### src/rtl/float16_multiplier.sv
// IEEE 754 binary16 multiplier, round-to-nearest-even, full subnormal/Inf/NaN support.
// Latency: 1 cycle (combinational core, registered result and out_valid).
// Backpressure: none; a new operand pair is accepted every cycle.
module float16_multiplier (
   input  logic        clk,
   input  logic        rst,
   input  logic        in_valid,
   input  logic [15:0] a,
   input  logic [15:0] b,
   output logic        out_valid,
   output logic [15:0] result
);

   localparam int FLOAT_LEN = 16;
   localparam int EXP_LEN   = 5;
   localparam int MANT_LEN  = 10;
   localparam int EXP_BIAS  = 15;

   localparam logic [FLOAT_LEN-1:0] QNAN = 16'h7E00;

   // operand fields
   logic                sa, sb, sr;
   logic [EXP_LEN-1:0]  ea, eb;
   logic [MANT_LEN-1:0] ma, mb;
   logic                a_nan, b_nan, a_inf, b_inf, a_zero, b_zero;

   // finite datapath
   logic [MANT_LEN:0]   sig_a, sig_b;
   logic [EXP_LEN-1:0]  exp_a, exp_b;
   logic [21:0]         p, pn, shifted;
   logic [4:0]          lz;
   logic signed [7:0]   e_work, sh;
   logic [5:0]          sh_amt;
   logic [43:0]         wide;
   logic                lost, g, r, st, inc;
   logic [EXP_LEN-1:0]  exp_field;
   logic [14:0]         mag;
   logic [15:0]         prod;

   // unpack and classify operands; subnormals get effective exponent 1 and no hidden bit
   always_comb begin
      sa     = a[15];
      sb     = b[15];
      ea     = a[14:10];
      eb     = b[14:10];
      ma     = a[9:0];
      mb     = b[9:0];
      sr     = sa ^ sb;
      a_nan  = (ea == 5'h1F) && (ma != '0);
      b_nan  = (eb == 5'h1F) && (mb != '0);
      a_inf  = (ea == 5'h1F) && (ma == '0);
      b_inf  = (eb == 5'h1F) && (mb == '0);
      a_zero = (ea == '0) && (ma == '0);
      b_zero = (eb == '0) && (mb == '0);
      sig_a  = {(ea != '0), ma};
      sig_b  = {(eb != '0), mb};
      exp_a  = (ea == '0) ? 5'd1 : ea;
      exp_b  = (eb == '0) ? 5'd1 : eb;
   end

   // multiply, normalise, denormalise and round the finite product
   always_comb begin
      p  = {11'b0, sig_a} * {11'b0, sig_b};
      lz = 5'd0;
      for (int i = 0; i < 22; i++) begin
         if (p[i]) lz = 5'(21 - i);
      end
      // left-justify so the leading one sits at bit 21; nothing is lost by this shift
      pn     = p << lz;
      // bit 21 of pn has weight 2^1 of the raw product, hence the +1
      e_work = $signed({3'b000, exp_a}) + $signed({3'b000, exp_b})
               - 8'(EXP_BIAS) + 8'sd1 - $signed({3'b000, lz});
      sh     = 8'sd1 - e_work;
      if (e_work <= 8'sd0) begin
         sh_amt = (sh > 8'sd23) ? 6'd23 : sh[5:0];
      end else begin
         sh_amt = 6'd0;
      end
      wide    = {pn, 22'b0} >> sh_amt;
      shifted = wide[43:22];
      lost    = |wide[21:0];
      g       = shifted[10];
      r       = shifted[9];
      st      = (|shifted[8:0]) | lost;
      inc     = g & (r | st | shifted[11]);
      // the hidden bit survives only on the normal path; denormalised results use field 0
      exp_field = shifted[21] ? e_work[4:0] : 5'd0;
      // mantissa carry ripples into the exponent: 0x3FF->0x400 and 30.x->31 (Inf) fall out naturally
      mag = {exp_field, shifted[20:11]} + {14'b0, inc};
   end

   // resolve special operands in priority order, then overflow
   always_comb begin
      if (a_nan || b_nan) begin
         prod = QNAN;
      end else if ((a_inf && b_zero) || (b_inf && a_zero)) begin
         prod = QNAN;
      end else if (a_inf || b_inf) begin
         prod = {sr, 5'h1F, 10'h000};
      end else if (a_zero || b_zero) begin
         prod = {sr, 15'h0000};
      end else if (e_work >= 8'sd31) begin
         prod = {sr, 5'h1F, 10'h000};
      end else begin
         prod = {sr, mag};
      end
   end

   // output register: result holds when no new operands arrive
   always_ff @(posedge clk) begin
      if (rst) begin
         out_valid <= 1'b0;
         result    <= 16'h0000;
      end else begin
         out_valid <= in_valid;
         if (in_valid) begin
            result <= prod;
         end
      end
   end

endmodule

### config.mk
export PLATFORM = asap7
export DESIGN_NAME = float16_multiplier
export DESIGN_NICKNAME = d
export VERILOG_FILES = /design/src/rtl/float16_multiplier.sv
export SDC_FILE = /design/constraint.sdc
export NUM_CORES = 1
export LEC_CHECK = 0
export BUFFER_PORTS_ARGS = -buffer_cell BUFx2_ASAP7_75t_R
export CORE_ASPECT_RATIO = 1.2
export CORE_MARGIN = 2
export CORE_UTILIZATION = 55
export CORNER = TC
export DETAILED_ROUTE_END_ITERATION = 8
export GPL_TIMING_DRIVEN = 0
export HOLD_SLACK_MARGIN = 3.0
export PLACE_DENSITY_LB_ADDON = 0.2
export SYNTH_ARGS = -nofsm -noshare
export SYNTH_HDL_FRONTEND = slang
export SYNTH_SLANG_ARGS = --single-unit
### constraint.sdc
# times in ps, capacitances in fF
create_clock -name clk -period 4530 [get_ports clk]
set_input_delay 906 -clock clk [delete_from_list [all_inputs] [get_ports clk]]
set_output_delay 906 -clock clk [all_outputs]
set_load 2 [all_outputs]
==> results.cfg, run 1 <==
[yosys]
synth_flop_cell = DFFHQNx1_ASAP7_75t_R
synth.net_count = 1427
syn-instance-count = 1311
syn-cell-area_um2 = 144
async_reset_ff_share_pct = 0
synth.yosys.seq_area_share_pct = 3.45
synthesis.yosys.warnings = 1
post_synth.cell_area_avg_um2 = 0.110
ys_types = 52
ys_ff_latch = 17

[timing]
finalSetupViolations = 0
max_freq_mhz = 387
fin_ws_ps = 1943
max-slew-margin-rel_pct = 45.5
hold_violation_total_from_the_final_report = 0
grt_setup_unrepaired = false
tns_ps = 0
min_period_ps = 2587
whs_ps = 60.2
drv_slew = 0
post-route-period-util_pct = 57.1
worstMarginPinSlew_ps = 175
final.setup_skew_ps = 0

[setup_path]
crit_top_cell = FAx1_ASAP7_75t_R
crit_required_ps = 4570
critical_path.max_stage_delay_ps = 120
path_buf_inv = 10
critPathLaunchType = input port
critical_path_arrival_ps = 2627
crit_path_start = b[4]
slowest_stage = FAx1_ASAP7_75t_R
r2r-start = result[14]
critical-path-top-delay-family = adder cells
endpoint_kind = flop
timing.critical_path.fanout_max = 10
critPathKind = in -> reg

[cells_and_area]
finalNonFillerCells = 1492
drive_above_1_share_pct = 44.1
final_cell_mix = AND2x2_ASAP7_75t_R, INVx1_ASAP7_75t_R, BUFx2_ASAP7_75t_R, FAx1_ASAP7_75t_R, NAND2x1_ASAP7_75t_R
final_common_cell = AND2x2_ASAP7_75t_R
flow.area_growth_from_synthesis_pct = 5.44
insertedDiodeCount = 0
filler_instances = 1435
num-nets-final = 1481

[floorplan]
die_height_um = 21.7
fp-row-count = 64
coreArea_um2 = 254
floorplan.initialDensity_pct = 56.6
io_pins = 52
x_dimension_of_the_die_um = 18.8
floorplan.die_area_um2 = 407

[routing]
final_antenna_net_count = 0
drt_pre_antenna_iters = 6
routed_length_per_placed_instance_um = 2.25
viasPerCell = 7.84
final_wl_um = 3350
drt_first_iter_violations = 253
vias = 11700
detail_route.drc_violations = 0

[placement]
pre_cts_slack_ps = 1884
dp_hpwl_um = 2970
io_buffers = 49
placed_cells_incl_taps = 1488
globalplace.congestion = 0.599

[min_path]
hold_path_startpoint = result[10]
worst_hold_path_type = reg -> reg

[grt]
number_of_global_route_vias_before_repair = 11000
grt_remaining_overflow = 0
grt_start_max_net_pins = 11
global_route.usage.total_pct = 9.74
grt_first_pass_wirelength_um = 5360

[clock_tree]
clock_tree.root_cell = BUFx4_ASAP7_75t_R
post_cts.repair.setup_buffers = 0
clkSlewWorstSetupHoldPaths_ps = 21
tritoncts_buffer_count = 3
cts_max_level = 1
cts_resized = 0
hold_buffers_post_cts = 0
tritoncts = built
clock_latency_ps = 52
cts_sinks = 17
cts_buffer_depth = 2

[job]
max_cap_viols = 0

[status]
run_status = finished clean
logic make-up after synthesis:
kind of cell    share of synthesized area, %
flops                                   3.45
compound gates                          26.9
simple gates                            35.3
xor+xnor                                11.8
fa+ha+maj                               13.7
buf+inv                                 8.87
cells in the mapped netlist (14+ instances only):
master	n	share of area (%)
AOI21x1_ASAP7_75t_R	20	1.6
OR3x1_ASAP7_75t_R	62	3.8
NAND2x1_ASAP7_75t_R	69	4.2
BUFx2_ASAP7_75t_R	56	2.8
AO221x1_ASAP7_75t_R	14	1.4
OR2x2_ASAP7_75t_R	41	2.5
XOR2x2_ASAP7_75t_R	32	3.6
AND4x1_ASAP7_75t_R	32	2.3
MAJx2_ASAP7_75t_R	24	2.2
FAx1_ASAP7_75t_R	81	12
AO21x1_ASAP7_75t_R	64	3.9
NOR2x1_ASAP7_75t_R	34	2.1
INVx1_ASAP7_75t_R	170	5.2
OR4x1_ASAP7_75t_R	22	1.6
OA21x2_ASAP7_75t_R	55	3.9
OA211x2_ASAP7_75t_R	34	2.8
OA31x2_ASAP7_75t_R	14	2.1
XNOR2x2_ASAP7_75t_R	66	7.4
AND3x1_ASAP7_75t_R	68	4.1
OAI21x1_ASAP7_75t_R	23	1.9
DFFHQNx1_ASAP7_75t_R	17	3.5
AND2x2_ASAP7_75t_R	175	11
layout make-up:
class | count | area (um^2) | area share (%)
Multi-Input combinational cell | 1059 | 126 | 83.1
Inverter | 170 | 7.44 | 4.91
Buffer | 65 | 5.31 | 3.51
Sequential cell | 17 | 4.96 | 3.27
Tap cell | 128 | 3.73 | 2.47
Timing Repair Buffer | 49 | 3.57 | 2.36
Clock buffer | 4 | 0.510 | 0.337
metrics by stage:
stage,area [um^2],utilization [%]
final,151,59.7
after CTS,151,59.7
after floorplan,144,-
after detailed placement,151,59.5
after global routing,151,59.7
after global placement,151,59.5
per-layer routing:
metal / vias to the layer above / track usage (%) / wire length [um]
M1: 4449 / - / -
M2: 6541 / 19.3 / 1060
M3: 615 / 23.9 / 1950
M4: 77 / 0.735 / 233
M5: 4 / 1.82 / 98
M6: 4 / 0.0618 / 2
M7: - / 0.287 / 12
flip-flops by register name, indices dropped and copies added, names as in the netlist:
| signal | count |
|---|---|
| result | 16 |
| out_valid | 1 |
worst paths after layout:
| check | end | slack [ps] | cells after the start |
|---|---|---|---|
| worst max register to register | result[14] | 4317 | 7 |
| worst min-delay path | result[10] | 60 | 1 |
| worst min register to register | result[10] | 60 | 1 |
| worst max-delay path | result[14] | 1943 | 44 |
Power of run 1 is left out: the tool's default activity adds up to more than one toggle a clock period on the data nets, which glitch-free logic cannot reach.
==> inputs of run 2 (changes only) <==
--- a/config.mk
+++ b/config.mk
@@ -5,6 +5,7 @@
 export SDC_FILE = /design/constraint.sdc
 export NUM_CORES = 1
 export LEC_CHECK = 0
+export ABC_AREA = 1
 export BUFFER_PORTS_ARGS = -buffer_cell BUFx2_ASAP7_75t_R
 export CORE_ASPECT_RATIO = 1.2
 export CORE_MARGIN = 2
==> constraint.sdc (replaced) <==
# times in ps, capacitances in fF
create_clock -name clk -period 2260 [get_ports clk]
set_input_delay 452 -clock clk [delete_from_list [all_inputs] [get_ports clk]]
set_output_delay 452 -clock clk [all_outputs]
set_load 2 [all_outputs]
==> run 2 against run 1 <==
Synthesized cell count rose by 12%; register-to-register slack got worse by 2200 ps; flip-flop and latch count did not move; global-route usage fell by 2.0 points; clock skew did not move; via count fell by 9.9%; critical endpoint is now result[8].
==> results.cfg, run 2 <==
[cells_and_area]
final_cell_mix = INVx1_ASAP7_75t_R, NAND2x1_ASAP7_75t_R, AND2x2_ASAP7_75t_R, NOR2x1_ASAP7_75t_R, OAI21x1_ASAP7_75t_R
drive_above_1_share_pct = 27.1
largest_registers = result: 16 flops, out_valid: 1 flops
num-nets-final = 1633
registers.top_by_ff_count = result
filler_instances = 1654
multi_input_gate_area_in_the_final_layout_um2 = 124
insertedDiodeCount = 0
sequential_cell_area_um2 = 4.96
final_common_cell = INVx1_ASAP7_75t_R
largest_register_ffs = 16
flow.area_growth_from_synthesis_pct = 5.43

[floorplan]
io_pins = 52
coreArea_um2 = 260
fp-row-count = 65
die_height_um = 21.9
floorplan.die_area_um2 = 413
floorplan.initialDensity_pct = 56.3
x_dimension_of_the_die_um = 18.9

[timing]
post-route-period-util_pct = 88.2
hold_violation_total_from_the_final_report = 0
drv_slew = 0
final.setup_skew_ps = 0
max_freq_mhz = 502
min_period_ps = 1994
worstMarginPinSlew_ps = 134
finalSetupViolations = 0
tns_ps = 0
grt_setup_unrepaired = false
max-slew-margin-rel_pct = 58.0

[yosys]
syn-instance-count = 1462
netlist_top_cells_area = FAx1_ASAP7_75t_R, OAI21x1_ASAP7_75t_R, NAND2x1_ASAP7_75t_R
synth.yosys.seq_area_share_pct = 3.39
synthesis.yosys.warnings = 1
synthDominantCellAreaShare_pct = 11.3
synth_commonest_cells = INVx1_ASAP7_75t_R, NAND2x1_ASAP7_75t_R, AND2x2_ASAP7_75t_R, NOR2x1_ASAP7_75t_R, OAI21x1_ASAP7_75t_R
post_synth.cell_area_avg_um2 = 0.100
synth_area_leader_cell = FAx1_ASAP7_75t_R
async_reset_ff_share_pct = 0
synth.net_count = 1578
ys_ff_latch = 17
syn-cell-area_um2 = 146
synth_flop_cell = DFFHQNx1_ASAP7_75t_R
ys_types = 39
post-synth-top-count-cell = INVx1_ASAP7_75t_R

[clock_tree]
tritoncts = built
tritoncts_buffer_count = 3
cts_max_level = 1
cts_sinks = 17
post_cts.repair.setup_buffers = 0
cts_resized = 0
clock_latency_ps = 50
cts_buffer_depth = 2
clock_tree.root_cell = BUFx4_ASAP7_75t_R
hold_buffers_post_cts = 0
clkSlewWorstSetupHoldPaths_ps = 20

[setup_path]
critical_path.max_stage_delay_ps = 76
critPathKind = in -> reg
crit_top_cell = INVx1_ASAP7_75t_R
crit_required_ps = 2305
critical_path_arrival_ps = 2039
endpoint_kind = flop
timing.critical_path.fanout_max = 10
critical-path-top-delay-family = simple AND/OR/NAND/NOR gates
path_buf_inv = 13
critPathLaunchType = input port
slowest_stage = FAx1_ASAP7_75t_R

[job]
max_cap_viols = 0

[routing]
route.layer.m2.wl_um = 880
route.m3.wl_um = 1530
viasPerCell = 6.40
final_wl_um = 2570
routed_length_per_placed_instance_um = 1.56
final_antenna_net_count = 0
drt_first_iter_violations = 190
detail_route.drc_violations = 0
drt_pre_antenna_iters = 4
vias = 10500
routed-wl-m4_um = 79

[status]
run_status = finished clean

[grt]
grt_start_max_net_pins = 11
number_of_global_route_vias_before_repair = 10500
grt_first_pass_wirelength_um = 4550
global_route.usage.total_pct = 7.74
grt_remaining_overflow = 0

[placement]
io_buffers = 50
globalplace.congestion = 0.556
dp_hpwl_um = 2450

[min_path]
worst_hold_path_type = reg -> reg
==> run 2: worst paths after layout <==
check	from	endpoint	slack (ps)	cells past startpoint
max	b[14]	result[8]	266	52
min	result[6]	result[6]	66	3
max reg2reg	result[14]	result[14]	2154	2
min reg2reg	result[6]	result[6]	66	3
==> run 2: routing by layer <==
metal / share of wire (%) / global-route usage, % / vias to the layer above
M1: - / - / 4472
M3: 60 / 19.7 / 276
M5: 3.1 / 1.46 / 0
M2: 34 / 14.9 / 5733
M7: 0 / 0 / -
M4: 3.1 / 0.438 / 50
M6: 0 / 0 / 0
==> run 2: kinds of logic after synthesis <==
| logic type | count (synthesis) | synth area share (%) |
|---|---|---|
| flops | 17 | 3.39 |
| compound gates | 342 | 26.1 |
| xor+xnor | 76 | 8.35 |
| fa+ha+maj | 83 | 11.5 |
| buf+inv | 342 | 11.8 |
| simple gates | 602 | 38.9 |
==> run 2: per-stage QoR <==
stage	util (%)	worst slack (ps)	instances	hold WS [ps]	cell area, um^2
floorplan	-	393	1462	64.4	146
global placement	59.2	221	1642	65.5	154
detailed placement	59.2	206	1642	66.1	154
CTS	59.4	261	1646	66.2	154
global route	59.4	178	1646	68.1	154
finish	59.4	266	1646	65.9	154
==> run 2: tightest hold or removal path: cells and delay by family, from the launching register on <==
| family | cells | cell delay (ps) |
|---|---|---|
| flip-flops | 1 | 50 |
| AND/OR/NAND/NOR | 1 | 11 |
| AO/OA/AOI/OAI | 1 | 10 |
| buffers and inverters | 1 | 10 |
==> run 2: layout make-up <==
type / instances / area share, %
plain buffers: 57 / 3.01
clock buffers: 4 / 0.331
inverters: 285 / 8.16
multi-input cells: 1103 / 80.5
flip-flops and latches: 17 / 3.22
well taps: 130 / 2.46
repair buffers: 50 / 2.36
Power of run 2 is left out for the same reason.
==> inputs of run 3 (changes only) <==
--- a/config.mk
+++ b/config.mk
@@ -15,6 +15,7 @@
 export GPL_TIMING_DRIVEN = 0
 export HOLD_SLACK_MARGIN = 3.0
 export PLACE_DENSITY_LB_ADDON = 0.2
+export REMOVE_ABC_BUFFERS = 1
 export SYNTH_ARGS = -nofsm -noshare
 export SYNTH_HDL_FRONTEND = slang
 export SYNTH_SLANG_ARGS = --single-unit
==> run 3 against run 2 <==
Hold slack worse by 0.12 ps; non-clock buffer count is 49 lower; flip-flop and latch count unchanged; final cell count decreased by 3.0%; sequential share of layout area rose by 0.071 points; first-iteration DRC count fell by 14%; clock-buffer cell count unchanged; fmax down 7.0%; global-route usage is 0.35 points lower; routed wire length fell by 3.5%; register-to-register slack about the same; critical path type unchanged; highest routed layer unchanged; final area shrank 2.2%.
==> results.cfg, run 3 (synthesis results as in run 2) <==
[placement]
pre_cts_slack_ps = 64.5
globalplace.congestion = 0.548
dp_hpwl_um = 2300
io_buffers = 51
placed_area_um2 = 150

[clock_tree]
cts_resized = 0
cts_buffer_depth = 2
tritoncts_buffer_count = 3
cts_sinks = 17
post_cts.repair.setup_buffers = 0
hold_buffers_post_cts = 0
clock_latency_ps = 50
clkSlewWorstSetupHoldPaths_ps = 19
clock_tree.root_cell = BUFx4_ASAP7_75t_R
cts_max_level = 1
tritoncts = built

[floorplan]
fp-row-count = 65
x_dimension_of_the_die_um = 18.9
coreArea_um2 = 260
floorplan.initialDensity_pct = 56.3
die_height_um = 21.9
io_pins = 52
floorplan.die_area_um2 = 413

[timing]
final.setup_skew_ps = 0
grt_setup_unrepaired = false
fin_ws_ps = 116
max_freq_mhz = 466
post-route-period-util_pct = 94.9
hold_violation_total_from_the_final_report = 0
min_period_ps = 2144
finalSetupViolations = 0
worstMarginPinSlew_ps = 298
max-slew-margin-rel_pct = 6.82
tns_ps = 0
drv_slew = 0

[min_path]
worst_hold_path_type = reg -> reg
hold_depth = 3

[setup_path]
r2r-start = result[10]
critical_path_arrival_ps = 2183
endpoint_kind = flop
crit_required_ps = 2299
timing.critical_path.fanout_max = 31
critPathLaunchType = input port
worstRegToRegCells = 2
critPathKind = in -> reg
cp-endpoint = result[11]
critical_path.max_stage_delay_ps = 80
crit_path_start = b[14]
slowest_stage = FAx1_ASAP7_75t_R
worst_r2r_endpoint = result[10]
worst-r2r-setup-slack_ps = 2155

[grt]
grt_remaining_overflow = 0
number_of_global_route_vias_before_repair = 10300
grt_first_pass_wirelength_um = 4370
global_route.usage.total_pct = 7.39
grt_start_max_net_pins = 32

[cells_and_area]
final_cell_mix = INVx1_ASAP7_75t_R, NAND2x1_ASAP7_75t_R, AND2x2_ASAP7_75t_R, NOR2x1_ASAP7_75t_R, OAI21x1_ASAP7_75t_R
largest_registers = result: 16 flops, out_valid: 1 flops
largest_register_ffs = 16
insertedDiodeCount = 0
final_design_area_no_fill_um2 = 151
final_common_cell = INVx1_ASAP7_75t_R
registers.top_by_ff_count = result
num-nets-final = 1584
drive_above_1_share_pct = 24.7
final_core_util_pct = 58.1
flow.area_growth_from_synthesis_pct = 3.16

[routing]
final_antenna_net_count = 0
route.layer.m2.wl_um = 857
vias = 10400
final_wl_um = 2480
detail_route.drc_violations = 0
route.m3.wl_um = 1470
routed-wl-m4_um = 105
drt_first_iter_violations = 164
drt_pre_antenna_iters = 5
routed_length_per_placed_instance_um = 1.56
viasPerCell = 6.53

[status]
run_status = finished clean

[job]
max_cap_viols = 0
==> run 3: changes by cell type in the layout (fill, tap and decap cells not counted) <==
cell,delta
BUFx4f_ASAP7_75t_R,-1
BUFx2_ASAP7_75t_R,-40
BUFx10_ASAP7_75t_R,+5
BUFx6f_ASAP7_75t_R,-3
BUFx3_ASAP7_75t_R,-10
==> run 3: cell type report <==
cell class | count | area [um^2]
repair buffers | 58 | 5.09
well taps | 130 | 3.79
fillers | 1579 | 109
flip-flops and latches | 17 | 4.96
clock buffers | 4 | 0.379
inverters | 285 | 12.6
multi-input cells | 1103 | 124
==> run 3: worst min path at each step <==
stage          startpoint         end  slack [ps]
2_1_floorplan  result[10]  result[10]          64
3_3_place_gp    result[2]   result[2]          66
3_5_place_dp   result[12]  result[12]          66
4_1_cts         result[0]   result[0]          67
5_1_grt        result[12]  result[12]          69
6_report        result[0]   result[0]          66
==> run 3: metrics by stage <==
step,hold slack (ps),std cells
6_report,65.8,1597
5_1_grt,69.1,1597
4_1_cts,66.6,1597
3_5_place_dp,66.0,1593
3_3_place_gp,65.6,1586
2_1_floorplan,64.3,1405
==> run 3: worst max-delay path: cells and delay by family <==
family,cells,cell delay (ps)
adder cells (fa/ha/maj),8,369
AO/OA/AOI/OAI,16,460
AND/OR/NAND/NOR,14,415
XOR/XNOR,2,88
buffers and inverters,12,365
==> run 3: routing by layer <==
layer | share of wire (%) | GRT usage (%) | vias up
M4 | 4.2 | 0.726 | 51
M3 | 59 | 18.6 | 279
M6 | 0 | 0 | 0
M1 | - | - | 4372
M5 | 2.1 | 1.15 | 0
M2 | 35 | 14.4 | 5730
M7 | 0 | 0 | -
Power of run 3 is left out for the same reason.
